===== config.mk =====
export PLATFORM = ihp-sg13g2
export DESIGN_NAME = control_unit_legv8
export DESIGN_NICKNAME = d
export VERILOG_FILES = /design/src/rtl/control_unit_legv8.sv
export SDC_FILE = /design/constraint.sdc
export NUM_CORES = 1
export LEC_CHECK = 0
export BUFFER_PORTS_ARGS = -buffer_cell sg13g2_buf_2
export CAP_MARGIN = 10
export CORE_MARGIN = 20
export CORE_UTILIZATION = 34
export DETAILED_ROUTE_END_ITERATION = 6
export GPL_TIMING_DRIVEN = 0
export PLACE_DENSITY = 0.78
export SYNTH_ARGS = -nofsm -noshare
export SYNTH_HDL_FRONTEND = slang
export SYNTH_SLANG_ARGS = --single-unit

===== constraint.sdc =====
create_clock -name CLK -period 2.4 [get_ports CLK]
set_clock_uncertainty 0.05 [all_clocks]
set_input_delay 0.6 -clock CLK [delete_from_list [all_inputs] [get_ports CLK]]
set_output_delay 0.6 -clock CLK [all_outputs]
set_load 0.01 [all_outputs]

===== src/rtl/control_unit_legv8.sv =====
// Multi-cycle LEGv8 control sequencer: fetch, decode, execute and memory phases.
// Build option: define ILLEGAL_HALT_EN to halt on an undefined opcode instead of a NOP.
module control_unit_legv8 (
    input  logic        CLK,
    input  logic        RST,
    input  logic [31:0] CONSIG,
    input  logic [3:0]  STAT,
    output logic [4:0]  SA,
    output logic [4:0]  SB,
    output logic [4:0]  DA,
    output logic        WR,
    output logic        IR,
    output logic [4:0]  FS,
    output logic        C0,
    output logic [63:0] K,
    output logic        M,
    output logic        PC_SEL,
    output logic [1:0]  PS,
    output logic        EN_ALU,
    output logic        EN_B,
    output logic        EN_PC,
    output logic        EN_ADDR_ALU,
    output logic        EN_ADDR_PC,
    output logic        RCS,
    output logic        RWE,
    output logic        ROE,
    output logic        HALTED
);

    localparam int unsigned XLEN  = 64;
    localparam int unsigned REG_W = 5;

    localparam logic [10:0] OP_ADD  = 11'h458;
    localparam logic [10:0] OP_SUB  = 11'h658;
    localparam logic [10:0] OP_AND  = 11'h450;
    localparam logic [10:0] OP_ORR  = 11'h550;
    localparam logic [10:0] OP_LDUR = 11'h7C2;
    localparam logic [10:0] OP_STUR = 11'h7C0;
    localparam logic [9:0]  OP_ADDI = 10'h244;
    localparam logic [9:0]  OP_SUBI = 10'h344;
    localparam logic [5:0]  OP_B    = 6'h05;
    localparam logic [7:0]  OP_CBZ  = 8'hB4;
    localparam logic [7:0]  OP_CBNZ = 8'hB5;

    localparam logic [4:0] FS_AND = 5'b00000;
    localparam logic [4:0] FS_ORR = 5'b00001;
    localparam logic [4:0] FS_ADD = 5'b00010;
    localparam logic [4:0] FS_SUB = 5'b01010;

    localparam logic [1:0] PS_HOLD = 2'b00;
    localparam logic [1:0] PS_INC  = 2'b01;
    localparam logic [1:0] PS_REL  = 2'b11;

    localparam logic [REG_W-1:0] XZR = 5'd31;

    typedef enum logic [2:0] {
        FETCH0 = 3'd0,
        FETCH1 = 3'd1,
        EXEC   = 3'd2,
        MEM1   = 3'd3,
        HALT   = 3'd4
    } state_t;

    state_t state, state_nxt;

    logic [REG_W-1:0] rd, rn, rm;
    logic [XLEN-1:0]  imm12_k, imm9_k, imm19_k, imm26_k;
    logic [10:0]      op11;
    logic [9:0]       op10;
    logic [5:0]       op6;
    logic [7:0]       op8;
    logic             zero;
    logic             unused_stat;

    assign rd      = CONSIG[4:0];
    assign rn      = CONSIG[9:5];
    assign rm      = CONSIG[20:16];
    assign imm12_k = XLEN'(CONSIG[21:10]);
    assign imm9_k  = {{55{CONSIG[20]}}, CONSIG[20:12]};
    assign imm19_k = {{45{CONSIG[23]}}, CONSIG[23:5]};
    assign imm26_k = {{38{CONSIG[25]}}, CONSIG[25:0]};
    assign op11    = CONSIG[31:21];
    assign op10    = CONSIG[31:22];
    assign op6     = CONSIG[31:26];
    assign op8     = CONSIG[31:24];
    assign zero    = STAT[0];
    assign unused_stat = ^STAT[3:1];

    // State register
    always_ff @(posedge CLK) begin
        if (RST) state <= FETCH0;
        else     state <= state_nxt;
    end

    // Next state and control outputs; everything idles at 0 while RST is high
    always_comb begin
        state_nxt   = state;
        SA          = '0;
        SB          = '0;
        DA          = '0;
        WR          = 1'b0;
        IR          = 1'b0;
        FS          = '0;
        C0          = 1'b0;
        K           = '0;
        M           = 1'b0;
        PC_SEL      = 1'b0;
        PS          = PS_HOLD;
        EN_ALU      = 1'b0;
        EN_B        = 1'b0;
        EN_PC       = 1'b0;
        EN_ADDR_ALU = 1'b0;
        EN_ADDR_PC  = 1'b0;
        RCS         = 1'b0;
        RWE         = 1'b0;
        ROE         = 1'b0;
        HALTED      = 1'b0;

        if (RST) begin
            state_nxt = FETCH0;
        end else begin
            case (state)
                FETCH0: begin
                    EN_ADDR_PC = 1'b1;
                    RCS        = 1'b1;
                    ROE        = 1'b1;
                    state_nxt  = FETCH1;
                end
                FETCH1: begin
                    EN_ADDR_PC = 1'b1;
                    RCS        = 1'b1;
                    ROE        = 1'b1;
                    IR         = 1'b1;
                    state_nxt  = EXEC;
                end
                EXEC: begin
                    state_nxt = FETCH0;
                    if (op11 == OP_ADD || op11 == OP_SUB || op11 == OP_AND || op11 == OP_ORR) begin
                        SA     = rn;
                        SB     = rm;
                        DA     = rd;
                        M      = 1'b1;
                        EN_ALU = 1'b1;
                        WR     = 1'b1;
                        PS     = PS_INC;
                        case (op11)
                            OP_SUB:  begin FS = FS_SUB; C0 = 1'b1; end
                            OP_AND:  FS = FS_AND;
                            OP_ORR:  FS = FS_ORR;
                            default: FS = FS_ADD;
                        endcase
                    end else if (op11 == OP_LDUR) begin
                        SA          = rn;
                        K           = imm9_k;
                        FS          = FS_ADD;
                        EN_ADDR_ALU = 1'b1;
                        RCS         = 1'b1;
                        ROE         = 1'b1;
                        state_nxt   = MEM1;
                    end else if (op11 == OP_STUR) begin
                        SA          = rn;
                        SB          = rd;
                        K           = imm9_k;
                        FS          = FS_ADD;
                        EN_ADDR_ALU = 1'b1;
                        EN_B        = 1'b1;
                        RCS         = 1'b1;
                        RWE         = 1'b1;
                        PS          = PS_INC;
                    end else if (op10 == OP_ADDI || op10 == OP_SUBI) begin
                        SA     = rn;
                        SB     = rm;
                        DA     = rd;
                        K      = imm12_k;
                        EN_ALU = 1'b1;
                        WR     = 1'b1;
                        PS     = PS_INC;
                        if (op10 == OP_SUBI) begin
                            FS = FS_SUB;
                            C0 = 1'b1;
                        end else begin
                            FS = FS_ADD;
                        end
                    end else if (op6 == OP_B) begin
                        K  = imm26_k;
                        PS = PS_REL;
                    end else if (op8 == OP_CBZ || op8 == OP_CBNZ) begin
                        // XZR | Rt sets Z from the register while K carries the branch offset
                        SA = XZR;
                        SB = rd;
                        M  = 1'b1;
                        FS = FS_ORR;
                        if (zero == (op8 == OP_CBZ)) begin
                            K  = imm19_k;
                            PS = PS_REL;
                        end else begin
                            PS = PS_INC;
                        end
                    end else begin
`ifdef ILLEGAL_HALT_EN
                        state_nxt = HALT;
`else
                        PS = PS_INC;
`endif
                    end
                end
                MEM1: begin
                    SA          = rn;
                    K           = imm9_k;
                    FS          = FS_ADD;
                    EN_ADDR_ALU = 1'b1;
                    RCS         = 1'b1;
                    ROE         = 1'b1;
                    DA          = rd;
                    WR          = 1'b1;
                    PS          = PS_INC;
                    state_nxt   = FETCH0;
                end
                HALT: begin
`ifdef ILLEGAL_HALT_EN
                    HALTED    = 1'b1;
                    state_nxt = HALT;
`else
                    state_nxt = FETCH0;
`endif
                end
                default: state_nxt = FETCH0;
            endcase
        end
    end

endmodule


# --- Word-level counts from Yosys, hierarchy flattened ---
# Cells that the tools add are included.
word_totals:
  register_bits: 3
  input_bits: 38
  out_inout_bits: 100
  wordCells: 120
classes:
  eq_ne: 15
  muxes: 96
  n_reduce_logical: 8
ops:
  columns: ["cell", "count"]
  rows:
  - ["$mux W64", 8]
  - ["$pmux W64 S2", 1]
  - ["$mux W5", 25]
  - ["$eq A11 B11 Y1 const B", 6]
  - ["$mux W1", 41]
  - ["$pmux W5 S2", 3]
  - ["$eq A10 B10 Y1 const B", 2]
  - ["$mux W2", 10]
  - ["$eq A8 B8 Y1 const B", 2]
  - ["$pmux W4 S3", 1]
  - ["$pmux W1 S2", 4]
  - ["$eq A3 B2 Y1 const B", 2]
  - ["$eq A6 B3 Y1 const B", 1]
  - ["$pmux W2 S3", 1]
  - ["$logic_or A1 B1 Y1", 5]
  - ["$mux W4", 1]
  - ["$pmux W2 S2", 1]
  - ["$eq A3 B1 Y1 const B", 1]
  - ["$logic_not A3 Y1", 1]
  - ["$reduce_or A3 Y1", 1]
  - ["$reduce_or A2 Y1", 1]
  - ["$eq A1 B1 Y1", 1]

# --- Depth between registers and ports, before layout ---
# Gate-level depths: netlist of the first run.
logic_depth:
  word_depth: 11
  ltp_mapped: 7
  ltp_nobuf: 5

# --- Worst setup path before layout of the first run ---
# Ideal clock, no wire load.
synth_path:
  path_kind: "input -> output"
  start: "input CONSIG[27]"
  end: "output K[26]"
  t_arrival_ns: 1.787
  required_ns: 1.750
  setup_slack_ns: -0.037
  path_stages: 7
  n_path_buf: 2
  path_cell_list: "nor2b_1 -> and3_1 -> buf_1 -> a22oi_1 -> o21ai_1 -> a21o_1 -> buf_1"
synth_via:
  elab_chain_cells: 11
  elab_cells_between_ends: 26
  classes_between: "eq/ne (12); mux (9); reduce/logical (5)"
synth_lines:
  columns: ["element", "line", "rtl"]
  rows:
  - ["start, declared", "6", "input logic [31:0] CONSIG,"]
  - ["$eq A8 B8 Y1", "187, 193", null]
  - ["$eq A1 B1 Y1", "193", "if (zero == (op8 == OP_CBZ)) begin"]
  - ["$mux W64", "193", null]
  - ["$mux W64", "187", "end else if (op8 == OP_CBZ || op8 == OP_CBNZ) begin"]
  - ["$mux W64", "184", "end else if (op6 == OP_B) begin"]
  - ["$mux W64", "170", "end else if (op10 == OP_ADDI || op10 == OP_SUBI) begin"]
  - ["$mux W64", "160", "end else if (op11 == OP_STUR) begin"]
  - ["$mux W64", "152", "end else if (op11 == OP_LDUR) begin"]
  - ["$mux W64 (*)", "138", "if (op11 == OP_ADD || op11 == OP_SUB || op11 == OP_AND || op11 == OP_ORR) begin"]
  - ["$pmux W64 S2 (*)", "122", "case (state)"]
  - ["$mux W64 (*)", "119", "if (RST) begin"]
  - ["end, declared", "15", "output logic [63:0] K,"]
# Every way passes the cells marked *; elsewhere a longest branch is shown, timed or not.

# --- Final worst setup path of the first run ---
layout_path:
  start: "input RST"
  end: "output K[43]"
layout_via:
  elab_chain_cells: 1
layout_lines:
  columns: ["element", "line", "rtl"]
  rows:
  - ["start, declared", "5", "input logic RST,"]
  - ["$mux W64", "119", null]
# No other way between the ends.

==> results.toml, run 1 <==
[critical_path]
slowest_stage = "or4_1"
path_common_cell = "buf_8"
crit_path_start_kind = "input port"
cp_max_fo = 5
path_cells = "buf_16 -> nand2b_1 -> buf_2 -> buf_8 -> or4_1 -> o21ai_1 -> a21o_2 -> buf_8 -> buf_8 -> buf_1 -> buf_2"
critPathArrivalTime_ps = 1720
worstPathRequired_ps = 1750
end_kind = "output port"
slowest_delay_ps = 220
crit_type = "in2out"

[pwr]
total_power_mw = 0.221
leakagePower_nw = 160
intPower_mw = 0.143
p_sw_mw = 0.0774
sw_frac_of_total_pct = 35.1
clockPowerShare_pct = 26.5
powerDensity_nw_per_um2 = 55.9
power_frac_seq_pct = 22.4
pwr-share-comb_pct = 51.1
vdd_drop_max_uv = 1780

[layout]
nets = 445
area_growth_pct = 80.2
top_register = "state"
largest_reg_flops = 2
layout_commonest_cell = "buf_2"
largestRegisters = "state x2"
antenna_cells = 0
layout-drive-gt1-share_pct = 41.0
layout_common_cells = "buf_2 (135), buf_1 (71), a22oi_1 (21)"
utilization_pct = 65.5

[clock_tree]
insertion_delay_ps = 150
clockRootBuffer = "buf_4"
numCtsBuffers = 3
clock_sinks = 2
clk_pin_slew_ps = 20
cts_tree = "built"
clk_path_buf_depth = 2
cts_max_level = 1
postCtsHoldBufs = 0

[detailed_routing]
drt_iter0_markers = 173
ant_nets = 0
drt-vias-per-instance = 5.33
drc = 0
dr.pass1.iters = 4
routed_wirelength_um = 10200
num_vias = 2160
wl_per_cell_um = 25.2

[run]
cap_violations = 0

[place]
port_buffers = 129
gp_congestion = 0.604
preCtsSetupSlack_ps = -655
dpl.hpwl_um = 8430

[logic_synthesis]
yosysSeqAreaShare_pct = 4.48
netlist_instances = 235
ys_types = 29
avgSynthCellArea_um2 = 9.32
synth.cell_area_um2 = 2190
ys.flop_type = "dfrbpq_1"
ys.warnings.count = 1
ys_ff_latch = 2

[floorplanning]
initial_core_util_pct = 36.4
io_pins = 138
fp.coreArea_um2 = 6020
rows = 20
tapCellCount = 0
die_w_um = 120
dieHeight_um = 120
dieArea_um2 = 14500

[outcome]
outcome = "finished, final reports clean"

[grt]
grt_max_degree = 9
grt-ovfl-total = 0
antenna_found_initial = 0
grt_pass1_vias = 1991
grt.total_usage_pct = 8.89
grt_pass1_wl_um = 14100

[sta]
hold_viol_final = 0
max_freq_mhz = 422
setup_viol = 0
fin_crit_ps = 2370
drv_fanout = 0
rsz0062_at_grt = "yes"
relSlewSlack_pct = 90.0
drv_slew = 0
fin_crit_sh_pct = 98.8
tightestPinTransition_ps = 252
setup_ws_ps = 29.5

[min_path]
hold_path.class = "reg2reg"
## stage by stage
step / hold slack, ps / area (um2) / TNS [ps] / std cells
2_1_floorplan: 230 / 2230 / 0 / 240
3_3_place_gp: 261 / 3400 / -10220 / 369
3_5_place_dp: 271 / 3520 / -25830 / 386
4_1_cts: 276 / 3680 / 0 / 392
5_1_grt: 299 / 3950 / -508 / 405
6_report: 281 / 3950 / 0 / 405
## critical path, delay by kind of cell
| kind | cells | cell delay, ps |
|---|---|---|
| and+or+nand+nor | 2 | 290 |
| AOI/OAI and AO/OA | 2 | 290 |
| buffers and inverters | 7 | 560 |
## cell usage after synthesis (2+ instances only)
library cell | instances | area (um2)
buf_2 | 3 | 27.2
nor2_1 | 16 | 116
dfrbpq_1 | 2 | 98.0
nand2b_1 | 6 | 54.4
inv_1 | 13 | 70.8
nor2b_1 | 5 | 45.4
buf_1 | 52 | 377
nor3_1 | 5 | 45.4
or2_1 | 3 | 27.2
o21ai_1 | 17 | 154
a22oi_1 | 21 | 228
a21oi_1 | 19 | 172
nor4_2 | 2 | 43.5
nand2_1 | 15 | 109
nand2b_2 | 2 | 29.0
nand3_1 | 14 | 127
a21oi_2 | 3 | 43.5
and2_1 | 11 | 99.8
a21o_1 | 16 | 203
## area by class of cell
cell class / instances / area, um2
fillers: 350 / 2080
repair buffers: 164 / 1660
multi-input cells: 163 / 1640
plain buffers: 53 / 388
flip-flops and latches: 2 / 98.0
inverters: 13 / 70.8
tie cells: 7 / 50.8
clock buffers: 3 / 43.5
## what timing repair did
item,in CTS,in global routing
gates resized for setup,20,20
pin swaps,5,6
setup buffers,6,14
setup endpoints to repair,60,71
## path summary, 6_finish.rpt
kind                  from  depth (start not counted)        to  slack (ps)
hold / removal    state[1]                          1  state[0]         280
hold reg to reg   state[1]                          1  state[0]         280
setup reg to reg  state[1]                          5  state[1]        1250
setup / recovery       RST                         11     K[43]          30
## power groups by stage
stage          combinational (mW)  sequential, mW  clock, mW
2_1_floorplan              0.0429          0.0492          0
3_3_place_gp               0.0952          0.0494          0
3_5_place_dp               0.0987          0.0495          0
4_1_cts                     0.102          0.0494     0.0593
5_1_grt                     0.122          0.0496     0.0625
6_report                    0.113          0.0494     0.0584
## cell families (layout without fill, tap and decap cells)
logic type	after synthesis	in the layout	share of synthesized area (%)
buffers and inverters	68	233	21.7
xor gates and xnor gates	1	1	0.663
and+or+nand+nor	86	86	35.9
other	2	7	0.663
AOI/OAI and AO/OA	76	76	36.6
DFF	2	2	4.48
## routing by layer
layer	global-route usage, %	vias up	wire (um)
Metal1	-	1112	-
Metal2	23.4	950	5420
Metal3	13.5	98	4320
Metal4	0	0	471
Metal5	0	-	0
No activity file was read; power rests on OpenSTA's default activity.
==> run 2: changes to the inputs <==
--- a/config.mk
+++ b/config.mk
@@ -8,10 +8,11 @@
 export BUFFER_PORTS_ARGS = -buffer_cell sg13g2_buf_2
 export CAP_MARGIN = 10
 export CORE_MARGIN = 20
-export CORE_UTILIZATION = 34
+export CORE_UTILIZATION = 36
 export DETAILED_ROUTE_END_ITERATION = 6
+export GPL_ROUTABILITY_DRIVEN = 1
 export GPL_TIMING_DRIVEN = 0
-export PLACE_DENSITY = 0.78
+export PLACE_DENSITY = 0.82
 export SYNTH_ARGS = -nofsm -noshare
 export SYNTH_HDL_FRONTEND = slang
 export SYNTH_SLANG_ARGS = --single-unit
==> run 2 against run 1 <==
Effect of this change:
- the run now ends with negative setup slack unresolved
- worst setup slack lost 39 ps
- global-route usage up 0.10 points
- worst hold slack worse by 20 ps
- routed wire length decreased by 2.3%
- register-to-register slack improved by 70 ps
- final cell count is 0.74% lower
- core utilization up 5.3 points
- die area decreased by 3.7%
- largest cell class unchanged
- largest power group unchanged
- highest routed layer unchanged
==> results.toml, run 2 (synthesized netlist as in run 1, its figures left out) <==
[critical_path]
crit_path_start_kind = "input port"
critPathArrivalTime_ps = 1760
path_buf_inv = 7
end_kind = "output port"
rrSetupSlack_ps = 1320
crit_type = "in2out"
ff2ff_path_depth = 5
path_cells = "buf_2 -> nand2b_2 -> nor4_2 -> and2_2 -> buf_2 -> buf_8 -> a21o_2 -> buf_8 -> buf_16 -> buf_1 -> buf_2"
r2r-end = "state[1]"
path_common_cell = "buf_2"
worstPathRequired_ps = 1750
slowest_delay_ps = 180
slowest_stage = "nor4_2"
reg2reg_from = "state[1]"
cp_max_fo = 8
crit_family = "buffers and inverters"

[detailed_routing]
wl_metal3_um = 4730
drt_iter0_markers = 95
wl_metal2_um = 4730
ant_nets = 0
drt-vias-per-instance = 5.40
dr.pass1.iters = 4
routed_wirelength_um = 9970
num_vias = 2170
wl_per_cell_um = 24.8
dr_wl_metal4_um = 515
drc = 0

[clock_tree]
clockRootBuffer = "buf_4"
numCtsBuffers = 3
insertion_delay_ps = 150
clock_sinks = 2
cts_max_level = 1
clk_path_buf_depth = 2
cts_tree = "built"
postCtsHoldBufs = 0
clk_pin_slew_ps = 20

[grt]
grt-ovfl-total = 0
grt.total_usage_pct = 8.99
grt_pass1_vias = 2031
antenna_found_initial = 0
grt_max_degree = 9
grt_pass1_wl_um = 14000

[min_path]
min-delay-start = "state[1]"
hold_path_depth = 1
hold_path.class = "reg2reg"
min_to = "state[0]"

[sta]
relSlewSlack_pct = 88.9
hold_viol_final = 0
rsz0062_at_grt = "yes"
holdWs_ps = 261
setup_viol = 20
drv_slew = 0
setup_ws_ps = -9.92
fin_crit_ps = 2410
fin_crit_sh_pct = 100
drv_fanout = 0
tightestPinTransition_ps = 278
max_freq_mhz = 415

[pwr]
power_frac_seq_pct = 22.9
leakagePower_nw = 130
powerDensity_nw_per_um2 = 54.7
vdd_drop_max_uv = 1330
intPower_mw = 0.142
p_sw_mw = 0.0737
clockPowerShare_pct = 26.7
pwr-share-comb_pct = 50.4
total_power_mw = 0.216
sw_frac_of_total_pct = 34.1

[place]
port_buffers = 129
preCtsSetupSlack_ps = -566
gp_congestion = 0.620
dpl.hpwl_um = 8140

[floorplanning]
dieArea_um2 = 13900
die_w_um = 118
io_pins = 138
fp.coreArea_um2 = 5580
dieHeight_um = 118
initial_core_util_pct = 39.2
rows = 19
tapCellCount = 0

[layout]
nets = 442
top_register = "state"
largestRegisters = "state x2"
area_growth_pct = 80.5
seq_area_um2 = 98.0
layout_commonest_cell = "buf_2"
largest_reg_flops = 2
layout-drive-gt1-share_pct = 41.0
multi_input_area_um2 = 1630
fill_cells = 323
layout_common_cells = "buf_2 (135), buf_1 (68), a22oi_1 (21)"
antenna_cells = 0

[run]
cap_violations = 0

[outcome]
outcome = "complete, but fails checks"
violations = "negative setup slack"
[run 2: cell types whose count changed in the layout (fill, tap and decap cells not counted), sizes merged]
cell | before | now
buf | 220 | 217
[run 2: timing repair]
action | CTS | global route
pin swaps | 5 | 4
hold endpoints to repair | 0 | 0
setup buffers | 5 | 14
endpoints found under the setup margin | 59 | 80
resized for setup | 25 | 16
[run 2: cell type report]
| cell class | count | share of cell area [%] |
|---|---|---|
| Multi-Input combinational cell | 163 | 41.3 |
| Timing Repair Buffer | 162 | 42.4 |
| Sequential cell | 2 | 2.48 |
| Inverter | 13 | 1.79 |
| Clock buffer | 3 | 1.10 |
| Buffer | 52 | 9.64 |
| Tie cell | 7 | 1.28 |
[run 2: worst max-delay path by stage]
| stage | cells after the start | endpoint | start | slack (ps) |
|---|---|---|---|---|
| floorplan | 7 | K[26] | CONSIG[27] | 120 |
| global placement | 9 | K[63] | RST | -240 |
| detailed placement | 13 | K[58] | RST | -570 |
| CTS | 13 | K[58] | RST | 0.5 |
| global route | 11 | K[34] | RST | -70 |
| finish | 11 | K[36] | CONSIG[27] | -10 |
[run 2: layer usage]
metal	vias to the layer above	share of wire, %	global-route usage, %
Metal2	976	47	21.6
Metal3	93	47	15.0
Metal5	-	0	0
Metal1	1101	-	-
Metal4	0	5.2	0.137
[run 2: through the flow]
step	utilization (%)	std cells	cell area [um2]	TNS (ps)
floorplan	-	240	2230	0
global placement	60.9	369	3400	-9540
detailed placement	62.8	384	3510	-22760
CTS	66.7	391	3720	0
global route	70.8	402	3950	-1920
finish	70.8	402	3950	-52.6
[run 2: power groups by stage]
stage                     sequential, mW  clock [mW]  combinational (mW)
after floorplan                   0.0492           0              0.0429
after global placement            0.0495           0              0.0937
after detailed placement          0.0496           0              0.0968
after CTS                         0.0495      0.0595               0.101
after global routing              0.0500      0.0622               0.118
final                             0.0496      0.0577               0.109
==> run 3: changes to the inputs <==
--- a/config.mk
+++ b/config.mk
@@ -8,11 +8,12 @@
 export BUFFER_PORTS_ARGS = -buffer_cell sg13g2_buf_2
 export CAP_MARGIN = 10
 export CORE_MARGIN = 20
-export CORE_UTILIZATION = 36
+export CORE_UTILIZATION = 37
+export CTS_BUF_LIST = sg13g2_buf_2
 export DETAILED_ROUTE_END_ITERATION = 6
 export GPL_ROUTABILITY_DRIVEN = 1
 export GPL_TIMING_DRIVEN = 0
-export PLACE_DENSITY = 0.82
+export PLACE_DENSITY = 0.83
 export SYNTH_ARGS = -nofsm -noshare
 export SYNTH_HDL_FRONTEND = slang
 export SYNTH_SLANG_ARGS = --single-unit
==> run 3 against run 2 <==
Effect of this change:
- worst setup slack better by 0.52 ps
- maximum frequency about the same
- sequential power is essentially flat
- core utilization increased by 2.1 points
- the flow still finishes with violations (negative setup slack)
- sequential cell count stayed put
==> results.toml, run 3 (synthesized netlist as in run 1, its figures left out) <==
[critical_path]
slowest_stage = "or4_1"
worstPathRequired_ps = 1750
critPathArrivalTime_ps = 1760
cp_max_fo = 8
crit_type = "in2out"
end_kind = "output port"
path_cells = "buf_16 -> nand2b_1 -> buf_2 -> buf_8 -> or4_1 -> o21ai_1 -> a21o_2 -> buf_8 -> buf_16 -> buf_1 -> buf_2"
crit_path_start_kind = "input port"
slowest_delay_ps = 220

[pwr]
total_power_mw = 0.196
vdd_drop_max_uv = 690
powerDensity_nw_per_um2 = 49.1
leakagePower_nw = 127

[outcome]
outcome = "complete, but fails checks"
violations = "negative setup slack"

[clock_tree]
insertion_delay_ps = 130
clk_pin_slew_ps = 20
cts_tree = "built"
clock_sinks = 2
numCtsBuffers = 3
postCtsHoldBufs = 0
clk_path_buf_depth = 2
clockRootBuffer = "buf_2"
cts_max_level = 1

[layout]
layout-drive-gt1-share_pct = 39.5
largest_reg_flops = 2
area_growth_pct = 82.5
layout_common_cells = "buf_2 (134), buf_1 (77), a22oi_1 (21)"
top_register = "state"
finalNonFillerCells = 408
final_area_um2 = 4000
nets = 448
largestRegisters = "state x2"
layout_commonest_cell = "buf_2"
antenna_cells = 0

[grt]
grt_pass1_vias = 2016
antenna_found_initial = 0
grt.total_usage_pct = 9.06
grt_pass1_wl_um = 14100
grt-ovfl-total = 0
grt_max_degree = 9

[sta]
hold_viol_final = 0
relSlewSlack_pct = 90.1
tightestPinTransition_ps = 249
fin_crit_sh_pct = 100
drv_fanout = 0
tns_ps = -50.2
rsz0062_at_grt = "yes"
holdWs_ps = 276
fin_crit_ps = 2410
max_freq_mhz = 415
setup_ws_ps = -9.40
setup_viol = 15
drv_slew = 0

[detailed_routing]
num_vias = 2173
drt-vias-per-instance = 5.33
routed_wirelength_um = 9880
drc = 0
drt_iter0_markers = 164
ant_nets = 0
dr.pass1.iters = 4
wl_per_cell_um = 24.2

[floorplanning]
dieHeight_um = 117
io_pins = 138
fp.coreArea_um2 = 5480
tapCellCount = 0
rows = 19
die_w_um = 117
dieArea_um2 = 13700
initial_core_util_pct = 40.0

[place]
dp_cells = 384
dpl.hpwl_um = 8110
dpl_cell_area_um2 = 3510
gp_congestion = 0.627
port_buffers = 129

[run]
cap_violations = 0

[min_path]
hold_path.class = "reg2reg"
==> run 3: final cells by class <==
cell class / instances / area (um2)
buffer: 51 / 372
clock buffer: 3 / 27.2
fill: 302 / 1480
inverter: 13 / 70.8
multi-input combinational: 163 / 1630
sequential: 2 / 98.0
tie: 7 / 50.8
timing repair buffer: 169 / 1750
==> run 3: path summary, 6_finish.rpt <==
check | startpoint | endpoint | slack, ps | depth (start not counted)
worst max-delay path | RST | K[31] | -9 | 11
worst min-delay path | state[1] | state[0] | 280 | 1
worst max register to register | state[1] | state[1] | 1180 | 5
worst min register to register | state[1] | state[0] | 280 | 1
==> run 3: routing by layer <==
layer	GRT usage, %	routed length (um)	vias up
Metal3	15.0	4580	87
Metal2	21.8	4820	970
Metal4	0.344	488	0
Metal5	0	0	-
Metal1	-	-	1116
==> run 3: stage by stage <==
step	worst slack, ps	utilization (%)
after floorplan	115	-
after detailed placement	-591	64.0
after CTS	0.422	67.5
after global placement	-239	62.0
after global routing	-95.5	72.9
final	-9.40	72.9
==> run 3: critical path, delay by kind of cell <==
family                 cells  cell delay, ps
buffers and inverters      7             540
AOI/OAI and AO/OA          2             320
and+or+nand+nor            2             290
==> run 3: power breakdown <==
| part | switching (mW) | internal [mW] | total (mW) |
|---|---|---|---|
| combinational | 0.0610 | 0.0505 | 0.112 |
| clock | 0.0111 | 0.0242 | 0.0354 |
| sequential | 0.00142 | 0.0481 | 0.0495 |
==> run 3: what timing repair did <==
item,in CTS,in global routing
setup buffers,5,20
hold endpoints to repair,0,0
pin swaps,5,5
resized for setup,25,17
endpoints found under the setup margin,59,81
